[config.mk]
export PLATFORM = ihp-sg13g2
export DESIGN_NAME = shared_reg_arbiter
export DESIGN_NICKNAME = d
export VERILOG_FILES = /design/src/rtl/shared_reg_arbiter.sv
export SDC_FILE = /design/constraint.sdc
export NUM_CORES = 1
export LEC_CHECK = 0
export BUFFER_PORTS_ARGS = -buffer_cell sg13g2_buf_2
export CORE_MARGIN = 20
export CORE_UTILIZATION = 45
export DETAILED_ROUTE_END_ITERATION = 10
export PLACE_DENSITY = 0.73
export SKIP_LAST_GASP = 1
export SLEW_MARGIN = 20
export SYNTH_ARGS = -nofsm -noshare
export SYNTH_HDL_FRONTEND = slang
export SYNTH_SLANG_ARGS = --single-unit
export TNS_END_PERCENT = 20
[constraint.sdc]
create_clock -name clk -period 1 [get_ports clk]
set_input_delay 0.2 -clock clk [delete_from_list [all_inputs] [get_ports clk]]
set_output_delay 0.2 -clock clk [all_outputs]
set_load 0.01 [all_outputs]
[src/rtl/shared_reg_arbiter.sv]
// Round-robin arbiter that grants one of four requesters at a time and loads
// the winner's data lane into a single shared register, acknowledging each
// completed write. Transactions take three cycles: grant, write, gap.
module shared_reg_arbiter #(
  parameter int WIDTH = 8
) (
  input  logic               clk,
  input  logic               reset,
  input  logic [3:0]         req,
  input  logic [4*WIDTH-1:0] wdata,
  output logic [3:0]         grant,
  output logic [3:0]         ack,
  output logic [WIDTH-1:0]   Q,
  output logic               busy,
  output logic [7:0]         wr_count
);

  typedef enum logic [1:0] {
    IDLE  = 2'd0,
    GRANT = 2'd1,
    DONE  = 2'd2
  } state_t;

  state_t state, next_state;

  // last: most recent completed writer; owner: requester holding the grant
  logic [1:0]       last;
  logic [1:0]       owner;
  logic [1:0]       win;
  logic [WIDTH-1:0] lane;
  logic             owner_req;

  // Search upward from last+1 with wrap; the smallest offset with req set wins.
  // Offset 4 (last itself) is checked first so it ends up lowest priority.
  function automatic logic [1:0] rr_pick(input logic [3:0] r, input logic [1:0] l);
    logic [1:0] idx;
    rr_pick = l;
    for (int i = 4; i >= 1; i--) begin
      idx = l + 2'(i);
      if (r[idx]) rr_pick = idx;
    end
  endfunction

  // Round-robin winner for the current request vector
  always_comb win = rr_pick(req, last);

  // Data lane and request bit of the granted requester
  always_comb begin
    lane = '0;
    for (int i = 0; i < 4; i++) begin
      if (owner == 2'(i)) lane = wdata[i*WIDTH +: WIDTH];
    end
    owner_req = req[owner];
  end

  // State register
  always_ff @(posedge clk or posedge reset) begin
    if (reset) state <= IDLE;
    else       state <= next_state;
  end

  // Next-state logic: a dropped request during GRANT aborts back to IDLE
  always_comb begin
    next_state = state;
    case (state)
      IDLE:    if (|req) next_state = GRANT;
      GRANT:   next_state = owner_req ? DONE : IDLE;
      DONE:    next_state = IDLE;
      default: next_state = IDLE;
    endcase
  end

  // Busy covers the whole grant/write/gap transaction
  always_comb busy = (state != IDLE);

  // Grant, write, acknowledge and bookkeeping registers
  always_ff @(posedge clk or posedge reset) begin
    if (reset) begin
      grant    <= '0;
      ack      <= '0;
      Q        <= '0;
      wr_count <= '0;
      last     <= 2'd3;
      owner    <= 2'd0;
    end else begin
      case (state)
        IDLE: begin
          ack <= '0;
          if (|req) begin
            owner <= win;
            grant <= 4'b0001 << win;
          end
        end
        GRANT: begin
          grant <= '0;
          if (owner_req) begin
            Q        <= lane;
            ack      <= 4'b0001 << owner;
            last     <= owner;
            wr_count <= wr_count + 8'd1;
          end
        end
        DONE: begin
          ack <= '0;
        end
        default: begin
          grant <= '0;
          ack   <= '0;
        end
      endcase
    end
  end

endmodule

==> results of run 1 <==
[cell families after synthesis]
logic type | Yosys count
flops | 30
xor+xnor | 8
simple gates | 43
buf+inv | 12
compound gates | 22
mux | 20
[tightest hold or removal path: cells and delay by family]
kind,cells,cell delay (ns)
buffers and inverters,1,0.09
AND/OR/NAND/NOR,1,0.06
AO/OA/AOI/OAI,1,0.06
[power groups by stage]
stage	Combinational [mW]	Clock, mW	Sequential, mW
after floorplan	1.22	0	2.54
after global placement	1.86	0	2.52
after detailed placement	1.91	0	2.55
after CTS	1.91	0.640	2.53
after global routing	2.04	0.692	2.59
final	1.90	0.624	2.54
[synthesized netlist by cell type]
master    instances
nand2_1          12
nand2_2           1
buf_8             2
nor2b_1           1
or4_1             2
o21ai_1           6
xnor2_1           1
xor2_1            7
buf_2             1
or3_1             1
dfrbpq_1         30
buf_4             2
nor2_1            2
or2_1             3
nor4_1            1
nor3_1            2
nand3_1           4
inv_1             6
nand3b_1          3
and2_1            2
buf_1             1
a21oi_1          16
and3_1            2
mux4_1            8
mux2_1           12
nand2b_1          6
nand4_1           1
[sequential cells by signal, summed over array words and instances, names as in the netlist]
| name | count |
|---|---|
| state | 2 |
| grant | 4 |
| wr_count | 8 |
| owner | 2 |
| Q | 8 |
| ack | 4 |
| last | 2 |
[stage by stage]
| stage | instance area [um2] | setup TNS (ns) |
|---|---|---|
| 6_report | 3630 | 0 |
| 5_1_grt | 3630 | -0.127 |
| 4_1_cts | 3630 | 0 |
| 3_5_place_dp | 3480 | -0.170 |
| 3_3_place_gp | 3480 | 0 |
| 2_1_floorplan | 2840 | 0 |
[cell usage in the layout (no fill, tap or decap), drive strengths merged]
cell type	Yosys	routed
buf	6	88
dfrbpq	30	30
a21oi	16	16
nand2	13	13
mux2	12	12
inv	6	8
mux4	8	8
xor2	7	7
nand2b	6	6
o21ai	6	6
nand3	4	4
nand3b	3	3
or2	3	3
and3	2	2
and2	2	2
nor3	2	2
nor2	2	2
or4	2	2
nor2b	1	1
xnor2	1	1
nand4	1	1
nor4	1	1
or3	1	1
[cell type report]
class / instances / area, um2 / area share, %
sequential: 30 / 1470 / 40.6
multi-input combinational: 93 / 1240 / 34.3
timing repair buffer: 79 / 740 / 20.4
clock buffer: 9 / 131 / 3.60
inverter: 6 / 32.7 / 0.899
clock inverter: 2 / 10.9 / 0.300
[routing by layer]
metal	routed length [um]	vias up	GRT usage [%]
Metal5	0	-	0
Metal4	228	0	0.0678
Metal3	2450	42	8.68
Metal2	3920	628	19.1
Metal1	-	681	-
[how the worst min path moves through the flow]
stage,startpoint,to,slack (ns)
5_1_grt,req[2],ack[2]$_DFFE_PP0P_,0.21
6_report,req[2],ack[2]$_DFFE_PP0P_,0.22
3_5_place_dp,wr_count[7]$_DFFE_PP0P_,wr_count[7]$_DFFE_PP0P_,0.27
2_1_floorplan,wr_count[7]$_DFFE_PP0P_,wr_count[7]$_DFFE_PP0P_,0.28
3_3_place_gp,wr_count[7]$_DFFE_PP0P_,wr_count[7]$_DFFE_PP0P_,0.27
4_1_cts,req[2],ack[2]$_DFFE_PP0P_,0.21
[repair_timing]
item	CTS	global route
endpoints found under the setup margin	0	10
hold buffers	0	0
endpoints found under the hold margin	0	0
gates resized for setup	0	3
setup buffers	0	0
==> summary.txt, run 1 <==
Status - complete, no violations
Post-synthesis xor/xnor area fraction - 4.09%
Crit path DAT - 1.06 ns
Combinational Power Share - 37.6%
Critical-path cell list - mux2_1 -> nand3_1 -> buf_2 -> a21oi_1 -> xor2_1
Internal - 3.75 mW
Number of buffers created by CTS - 9
Global-route wire length before repair - 9930 um
Non-filler instance count after layout - 219
Crit end category - flop
Setup slack at placement - -0.0310 ns
Nets - 257
CP endpoint - wr_count[6]$_DFFE_PP0P_
Synth Area per Inst - 21.0 um2
Delay-heaviest family, CP - flip-flops
Slew headroom - 87.7%
Clk sink count - 30
Fmax - 1030 MHz
Final Setup Violations - 0
Critical Path Max Stage Delay - 0.20 ns
Final ANT Viol Nets - 0
Final core occ - 60.7%
Largest family of logic cells by synthesized area - multiplexers
DP HPWL - 5400 um
Worst Hold Depth - 3
FP Rows - 20
Final period util - 96.8%
Seq cells post-synth - 30
DRT Pass-1 Iters - 4
Sw Pwr - 1.32 mW
Root Buffer - buf_4
Sequential power share - 50.1%
Area leader, netlist - dfrbpq_1
Vias after detailed routing - 1351
Post-route worst setup slack - 0.0321 ns
Chip width - 119 um
Clock transition at the registers of the reported paths - 0.04 ns
I/O pin cnt - 63
CP startpoint - owner[1]$_DFFE_PP0P_
Final GP Congestion - 0.518
Compound-Gate Fraction of Synth Area - 7.04%
Pins over their fanout limit - 0
Largest cells by area after synthesis - dfrbpq_1 (52%), mux4_1 (11%), mux2_1 (7.7%), a21oi_1 (5.1%), xor2_1 (3.6%)
Area growth, synth to finish - 28.1%
Fillers - 313
Reg-to-reg critical path startpoint - owner[1]$_DFFE_PP0P_
DRC - 0
Final antenna diode count - 0
Crit Path Max Fanout - 8
Tap cell count - 0
Sequential area share after synthesis - 51.8%
Overall power - 5.07 mW
Simple-gate share of the synthesized area - 14.2%
Worst hold margin - 0.222 ns
Critical Path RT - 1.09 ns
Cell count of the worst reg-to-reg path - 5
Number of max-cap violations - 0
Core Area - 0.00599 mm2
Vias in the first global route - 1421
Placed Instances - 208
Synth top area share - 51.8%
Net Sw Frac - 26.1%
Leakage dissipation - 172 nW
HP Class - in -> reg
Crit. path cell count - 5
H-tree levels - 3
GR Overflow Total - 0
Die height - 119 um
Synth unique cells - 27
Critical path's slowest cell - dfrbpq_2
Reg2reg end - wr_count[6]$_DFFE_PP0P_
Yosys warnings - 1
Clk buf depth - 2
Final Max Tran Viols - 0
Largest net degree at the start of global routing - 9
Post-Synthesis Cells - 135
Initial detailed-routing violation count - 52
RSZ-0062 raised after global routing - yes
Initial antenna violation count - 0
Crit Path Category - reg -> reg
Mapped Area - 0.00284 mm2
Initial Util - 47.4%
Die footprint - 0.0143 mm2
Tmin final - 0.968 ns
Routed wire length per instance - 30.1 um
Sum of buffers and inverters on the critical path - 1
PortBufs - 62
Via density - 6.17
Share of cells above drive strength 1 - 37.0%
R2R setup slack - 0.03 ns
Final Skew - 0.00480 ns
Final hold violation count - 0
VDD IR-drop max - 0.00996 V
CTS tree - built
Total GRT Usage - 6.61%
Clock power frac - 12.3%
PwrDens - 1400 mW/mm2
Worst-margin pin slew - 0.307 ns
Worst-skew pair later-pin latency - 0.22 ns
Total wire length - 6600 um
CP Launch Type - flop
Syn Nets - 173
Mux cell area share after synthesis - 18.4%
No activity file was read; power rests on OpenSTA's default activity.
==> run 2: changes to the inputs <==
Settings changed: CORE_ASPECT_RATIO set to 1.1.
==> summary.txt, run 2 (synthesis gave the netlist of run 1 again) <==
Routed wire length per instance - 27.0 um (was 30.1 um)
Die footprint - 0.0143 mm2 (about the same)
Final period util - 98.6% (was 96.8%)
Final antenna diode count - 0 (unchanged)
Final hold violation count - 0 (unchanged)
Core Area - 0.00598 mm2 (was 0.00599 mm2)
Final Max Tran Viols - 0 (unchanged)
Final GP Congestion - 0.567 (was 0.518)
R2R setup slack - 0.01 ns (was 0.03 ns)
PwrDens - 1340 mW/mm2 (was 1400 mW/mm2)
Chip width - 116 um (was 119 um)
Most common cell after layout, fill and taps aside - buf_2 (unchanged)
Clk buf depth - 2 (unchanged)
Final Skew - 0.00495 ns (was 0.00480 ns)
Commonest non-fill, non-tap cells in the layout - buf_2 (65), dfrbpq_1 (29), buf_1 (18) (was buf_2 (65), dfrbpq_1 (28), a21oi_1 (16), mux2_1 (12), nand2_1 (12))
HP Class - in -> reg (unchanged)
Final Setup Violations - 0 (unchanged)
Slew headroom - 91.4% (was 87.7%)
Initial antenna violation count - 0 (unchanged)
Net Sw Frac - 25.6% (was 26.1%)
Largest net degree at the start of global routing - 9 (unchanged)
GR Overflow Total - 0 (unchanged)
I/O pin cnt - 63 (unchanged)
Area growth, synth to finish - 33.1% (was 28.1%)
VDD IR-drop max - 0.00690 V (was 0.00996 V)
Metal4 Use GR - 0% (was 0.0678%)
Total GRT Usage - 6.19% (was 6.61%)
Worst hold margin - 0.225 ns (was 0.222 ns)
Tap cell count - 0 (unchanged)
Via density - 5.66 (was 6.17)
Pins over their fanout limit - 0 (unchanged)
Vias after detailed routing - 1302 (was 1351)
CTS Hold Buffers Added - 0 (unchanged)
DP HPWL - 5090 um (was 5400 um)
Sequential power share - 49.3% (was 50.1%)
Final ANT Viol Nets - 0 (unchanged)
CP Launch Type - flop (unchanged)
Initial Util - 47.4% (about the same)
Fmax - 1010 MHz (was 1030 MHz)
Tmin final - 0.986 ns (was 0.968 ns)
Busiest layer in global routing - Metal2 (unchanged)
Metal3 GRT Util - 9.97% (was 8.68%)
Number of buffers created by CTS - 9 (unchanged)
RSZ-0062 raised after global routing - yes (unchanged)
CTS tree - built (unchanged)
FP Rows - 21 (was 20)
DRC - 0 (unchanged)
Post-route cell area - 0.00378 mm2 (was 0.00363 mm2)
Overall power - 5.07 mW (about the same)
Clock transition at the registers of the reported paths - 0.04 ns (about the same)
Worst-margin pin slew - 0.216 ns (was 0.307 ns)
DRT Pass-1 Iters - 4 (unchanged)
Initial detailed-routing violation count - 67 (was 52)
Placed Instances - 217 (was 208)
Leakage dissipation - 165 nW (was 172 nW)
Non-filler instance count after layout - 230 (was 219)
Status - complete, no violations (unchanged)
Root Buffer - buf_4 (unchanged)
H-tree levels - 3 (unchanged)
Nets - 268 (was 257)
Number of max-cap violations - 0 (unchanged)
Critical Path RT - 1.10 ns (was 1.09 ns)
Internal - 3.77 mW (was 3.75 mW)
Clock power frac - 12.0% (was 12.3%)
Worst-skew pair later-pin latency - 0.22 ns (about the same)
Crit path DAT - 1.08 ns (was 1.06 ns)
PortBufs - 62 (unchanged)
Crit Path Max Fanout - 8 (unchanged)
Share of cells above drive strength 1 - 37.8% (was 37.0%)
Vias in the first global route - 1410 (was 1421)
Clk sink count - 30 (unchanged)
Total wire length - 6210 um (was 6600 um)
Die height - 123 um (was 119 um)
Global-route wire length before repair - 9580 um (was 9930 um)
Sw Pwr - 1.30 mW (was 1.32 mW)
Combinational Power Share - 38.7% (was 37.6%)
Final core occ - 63.1% (was 60.7%)
Crit Path Category - reg -> reg (unchanged)
Placed Instance Area - 0.00357 mm2 (was 0.00348 mm2)
Largest regs - Q: 8 flops, wr_count: 8 flops (unchanged)
Metal2 capacity usage during global routing - 15.5% (was 19.1%)
Crit end category - flop (unchanged)
Fillers - 301 (was 313)
run 2: worst paths after layout:
| kind | startpoint | end | cells after the start |
|---|---|---|---|
| setup / recovery | owner[1]$_DFFE_PP0P_ | Q[2]$_DFFE_PP0P_ | 6 |
| hold / removal | req[2] | ack[2]$_DFFE_PP0P_ | 3 |
| setup reg to reg | owner[1]$_DFFE_PP0P_ | Q[2]$_DFFE_PP0P_ | 6 |
| hold reg to reg | grant[0]$_DFFE_PP0P_ | grant[0]$_DFFE_PP0P_ | 2 |
| max in group asynchronous | reset | grant[3]$_DFFE_PP0P_ | 5 |
| min in group asynchronous | reset | wr_count[3]$_DFFE_PP0P_ | 2 |
run 2: per-layer routing:
metal,vias up,wire (um)
Metal5,-,0
Metal4,0,23
Metal3,12,2800
Metal2,588,3390
Metal1,702,-
run 2: critical path, stage by stage, from the launching register on:
cell and delay [ns]:
dfrbpq_2 0.20, mux2_1 0.16, nand3b_1 0.10, buf_4 0.10, nand2_2 0.05, buf_8 0.10, mux2_1 0.16
run 2: power groups by stage:
stage          clock [mW]  combinational [mW]  sequential (mW)
2_1_floorplan           0                1.22             2.54
3_3_place_gp            0                1.89             2.49
3_5_place_dp            0                1.91             2.51
4_1_cts             0.620                1.93             2.49
5_1_grt             0.675                2.13             2.53
6_report            0.609                1.96             2.50
run 2: cell type report:
cell class / count / area, um2 / share of cell area, %
timing repair buffer: 90 / 867 / 23.0
multi-input combinational: 93 / 1260 / 33.4
clock buffer: 9 / 131 / 3.46
clock inverter: 2 / 10.9 / 0.288
sequential: 30 / 1470 / 39.0
inverter: 6 / 32.7 / 0.865
run 2: what timing repair did:
action | 4_1_cts | 5_1_grt
setup buffers | 0 | 2
pin swaps | 0 | 0
resized for setup | 1 | 7
setup endpoints to repair | 5 | 16
run 2: metrics by stage:
stage | TNS [ns] | setup slack (ns)
after floorplan | 0 | 0.0465
after global placement | 0 | 0.000252
after detailed placement | -0.668 | -0.0594
after CTS | -0.0656 | -0.0213
after global routing | -0.356 | -0.0369
final | 0 | 0.0139
==> run 3: changes to the inputs <==
Settings changed: RECOVER_POWER set to 25.
==> summary.txt, run 3 (synthesis gave the netlist of run 1 again) <==
Final Skew - 0.00485 ns (was 0.00495 ns)
PwrDens - 1350 mW/mm2 (was 1340 mW/mm2)
Core Area - 0.00598 mm2 (unchanged)
Pins over their fanout limit - 0 (unchanged)
Final GP Congestion - 0.567 (unchanged)
CTS tree - built (unchanged)
Worst-skew pair later-pin latency - 0.22 ns (about the same)
Most common cell after layout, fill and taps aside - buf_2 (unchanged)
DRC - 0 (unchanged)
Fmax - 1020 MHz (was 1010 MHz)
Wl on Metal2 - 3390 um (about the same)
Tmin final - 0.985 ns (was 0.986 ns)
Metal3 wire len - 2800 um (about the same)
Largest regs - Q: 8 flops, wr_count: 8 flops (unchanged)
Tap cell count - 0 (unchanged)
H-tree levels - 3 (unchanged)
Worst hold margin - 0.225 ns (about the same)
Via density - 5.69 (was 5.66)
DRT Pass-1 Iters - 4 (unchanged)
HP Class - in -> reg (unchanged)
Share of cells above drive strength 1 - 37.0% (was 37.8%)
CTS Hold Buffers Added - 0 (unchanged)
Crit Path Max Fanout - 8 (unchanged)
Clock transition at the registers of the reported paths - 0.04 ns (about the same)
Final hold violation count - 0 (unchanged)
VDD IR-drop max - 0.00690 V (about the same)
Placed Instance Area - 0.00357 mm2 (unchanged)
Crit path DAT - 1.08 ns (about the same)
Chip width - 116 um (unchanged)
Initial detailed-routing violation count - 78 (was 67)
Final Setup Violations - 0 (unchanged)
Area growth, synth to finish - 32.0% (was 33.1%)
Crit end category - flop (unchanged)
Final core occ - 62.6% (was 63.1%)
Initial Util - 47.4% (unchanged)
DP HPWL - 5090 um (unchanged)
Vias in the first global route - 1410 (unchanged)
Critical Path RT - 1.10 ns (about the same)
Total wire length - 6210 um (about the same)
Slew headroom - 91.2% (was 91.4%)
Worst-margin pin slew - 0.221 ns (was 0.216 ns)
Root Buffer - buf_4 (unchanged)
CP Launch Type - flop (unchanged)
RSZ-0062 raised after global routing - yes (unchanged)
Final period util - 98.5% (was 98.6%)
Crit Path Category - reg -> reg (unchanged)
Post-route cell area - 0.00374 mm2 (was 0.00378 mm2)
Final ANT Viol Nets - 0 (unchanged)
Die footprint - 0.0143 mm2 (unchanged)
Number of buffers created by CTS - 9 (unchanged)
Total GRT Usage - 6.19% (unchanged)
Leakage dissipation - 166 nW (was 165 nW)
Largest net degree at the start of global routing - 9 (unchanged)
Number of max-cap violations - 0 (unchanged)
Final antenna diode count - 0 (unchanged)
Final Max Tran Viols - 0 (unchanged)
Die height - 123 um (unchanged)
Global-route wire length before repair - 9580 um (unchanged)
FP Rows - 21 (unchanged)
GR Overflow Total - 0 (unchanged)
Vias after detailed routing - 1309 (was 1302)
Routed wire length per instance - 27.0 um (about the same)
Clk sink count - 30 (unchanged)
PortBufs - 62 (unchanged)
Nets - 268 (unchanged)
Status - complete, no violations (unchanged)
Placed Instances - 217 (unchanged)
Wire length on Metal4 - 22 um (was 23 um)
Clk buf depth - 2 (unchanged)
I/O pin cnt - 63 (unchanged)
Initial antenna violation count - 0 (unchanged)
Commonest non-fill, non-tap cells in the layout - buf_2 (65), dfrbpq_1 (29), buf_1 (20) (was buf_2 (65), dfrbpq_1 (29), buf_1 (18))
Non-filler instance count after layout - 230 (unchanged)
==> run 3: cell count changes in the layout (fill, tap and decap cells not counted) <==
| cell | previous run | this run |
|---|---|---|
| buf_1 | 18 | 20 |
| buf_8 | 5 | 3 |
==> run 3: final timing paths <==
path | startpoint | to | slack (ns) | depth (start not counted)
min in group asynchronous | reset | wr_count[3]$_DFFE_PP0P_ | 0.25 | 2
max in group asynchronous | reset | grant[3]$_DFFE_PP0P_ | 0.11 | 5
setup reg to reg | owner[1]$_DFFE_PP0P_ | Q[2]$_DFFE_PP0P_ | 0.01 | 6
hold / removal | req[2] | ack[2]$_DFFE_PP0P_ | 0.22 | 3
setup / recovery | owner[1]$_DFFE_PP0P_ | Q[2]$_DFFE_PP0P_ | 0.01 | 6
hold reg to reg | wr_count[7]$_DFFE_PP0P_ | wr_count[7]$_DFFE_PP0P_ | 0.29 | 1
==> run 3: worst max-delay path, cell delays in order, from the launching register on <==
cell and delay (ns):
dfrbpq_2 0.20, mux2_1 0.16, nand3b_1 0.10, buf_4 0.10, nand2_2 0.05, buf_8 0.10
mux2_1 0.16
==> run 3: where the power goes <==
group | total, mW | internal [mW] | switching (mW)
clock network | 0.609 | 0.334 | 0.275
logic | 1.96 | 1.13 | 0.825
registers | 2.50 | 2.30 | 0.200
total | 5.06 | 3.76 | 1.30
==> run 3: cell type report <==
class                      count  area (um2)
multi-input combinational     93        1260
sequential                    30        1470
inverter                       6        32.7
clock inverter                 2        10.9
timing repair buffer          90         835
fill                         303        2240
clock buffer                   9         131
==> run 3: what timing repair did <==
| item | CTS | global route |
|---|---|---|
| setup endpoints to repair | 5 | 16 |
| resized for setup | 1 | 7 |
| gates cloned | 0 | 0 |
| setup buffers | 0 | 2 |
==> run 3: metal layers <==
layer   GRT usage (%)  vias to the layer above  part of all wire [%]
Metal1              -                      703                     -
Metal2           15.5                      596                    55
Metal3           9.97                       10                    45
Metal4              0                        0                  0.35
Metal5              0                        -                     0
==> run 3: metrics by stage <==
| step | setup TNS (ns) | setup WS [ns] | total power, mW |
|---|---|---|---|
| after floorplan | 0 | 0.0465 | 3.76 |
| after global placement | 0 | 0.000252 | 4.38 |
| after detailed placement | -0.668 | -0.0594 | 4.42 |
| after CTS | -0.0656 | -0.0213 | 5.05 |
| after global routing | -0.356 | -0.0369 | 5.33 |
| final | 0 | 0.0148 | 5.06 |
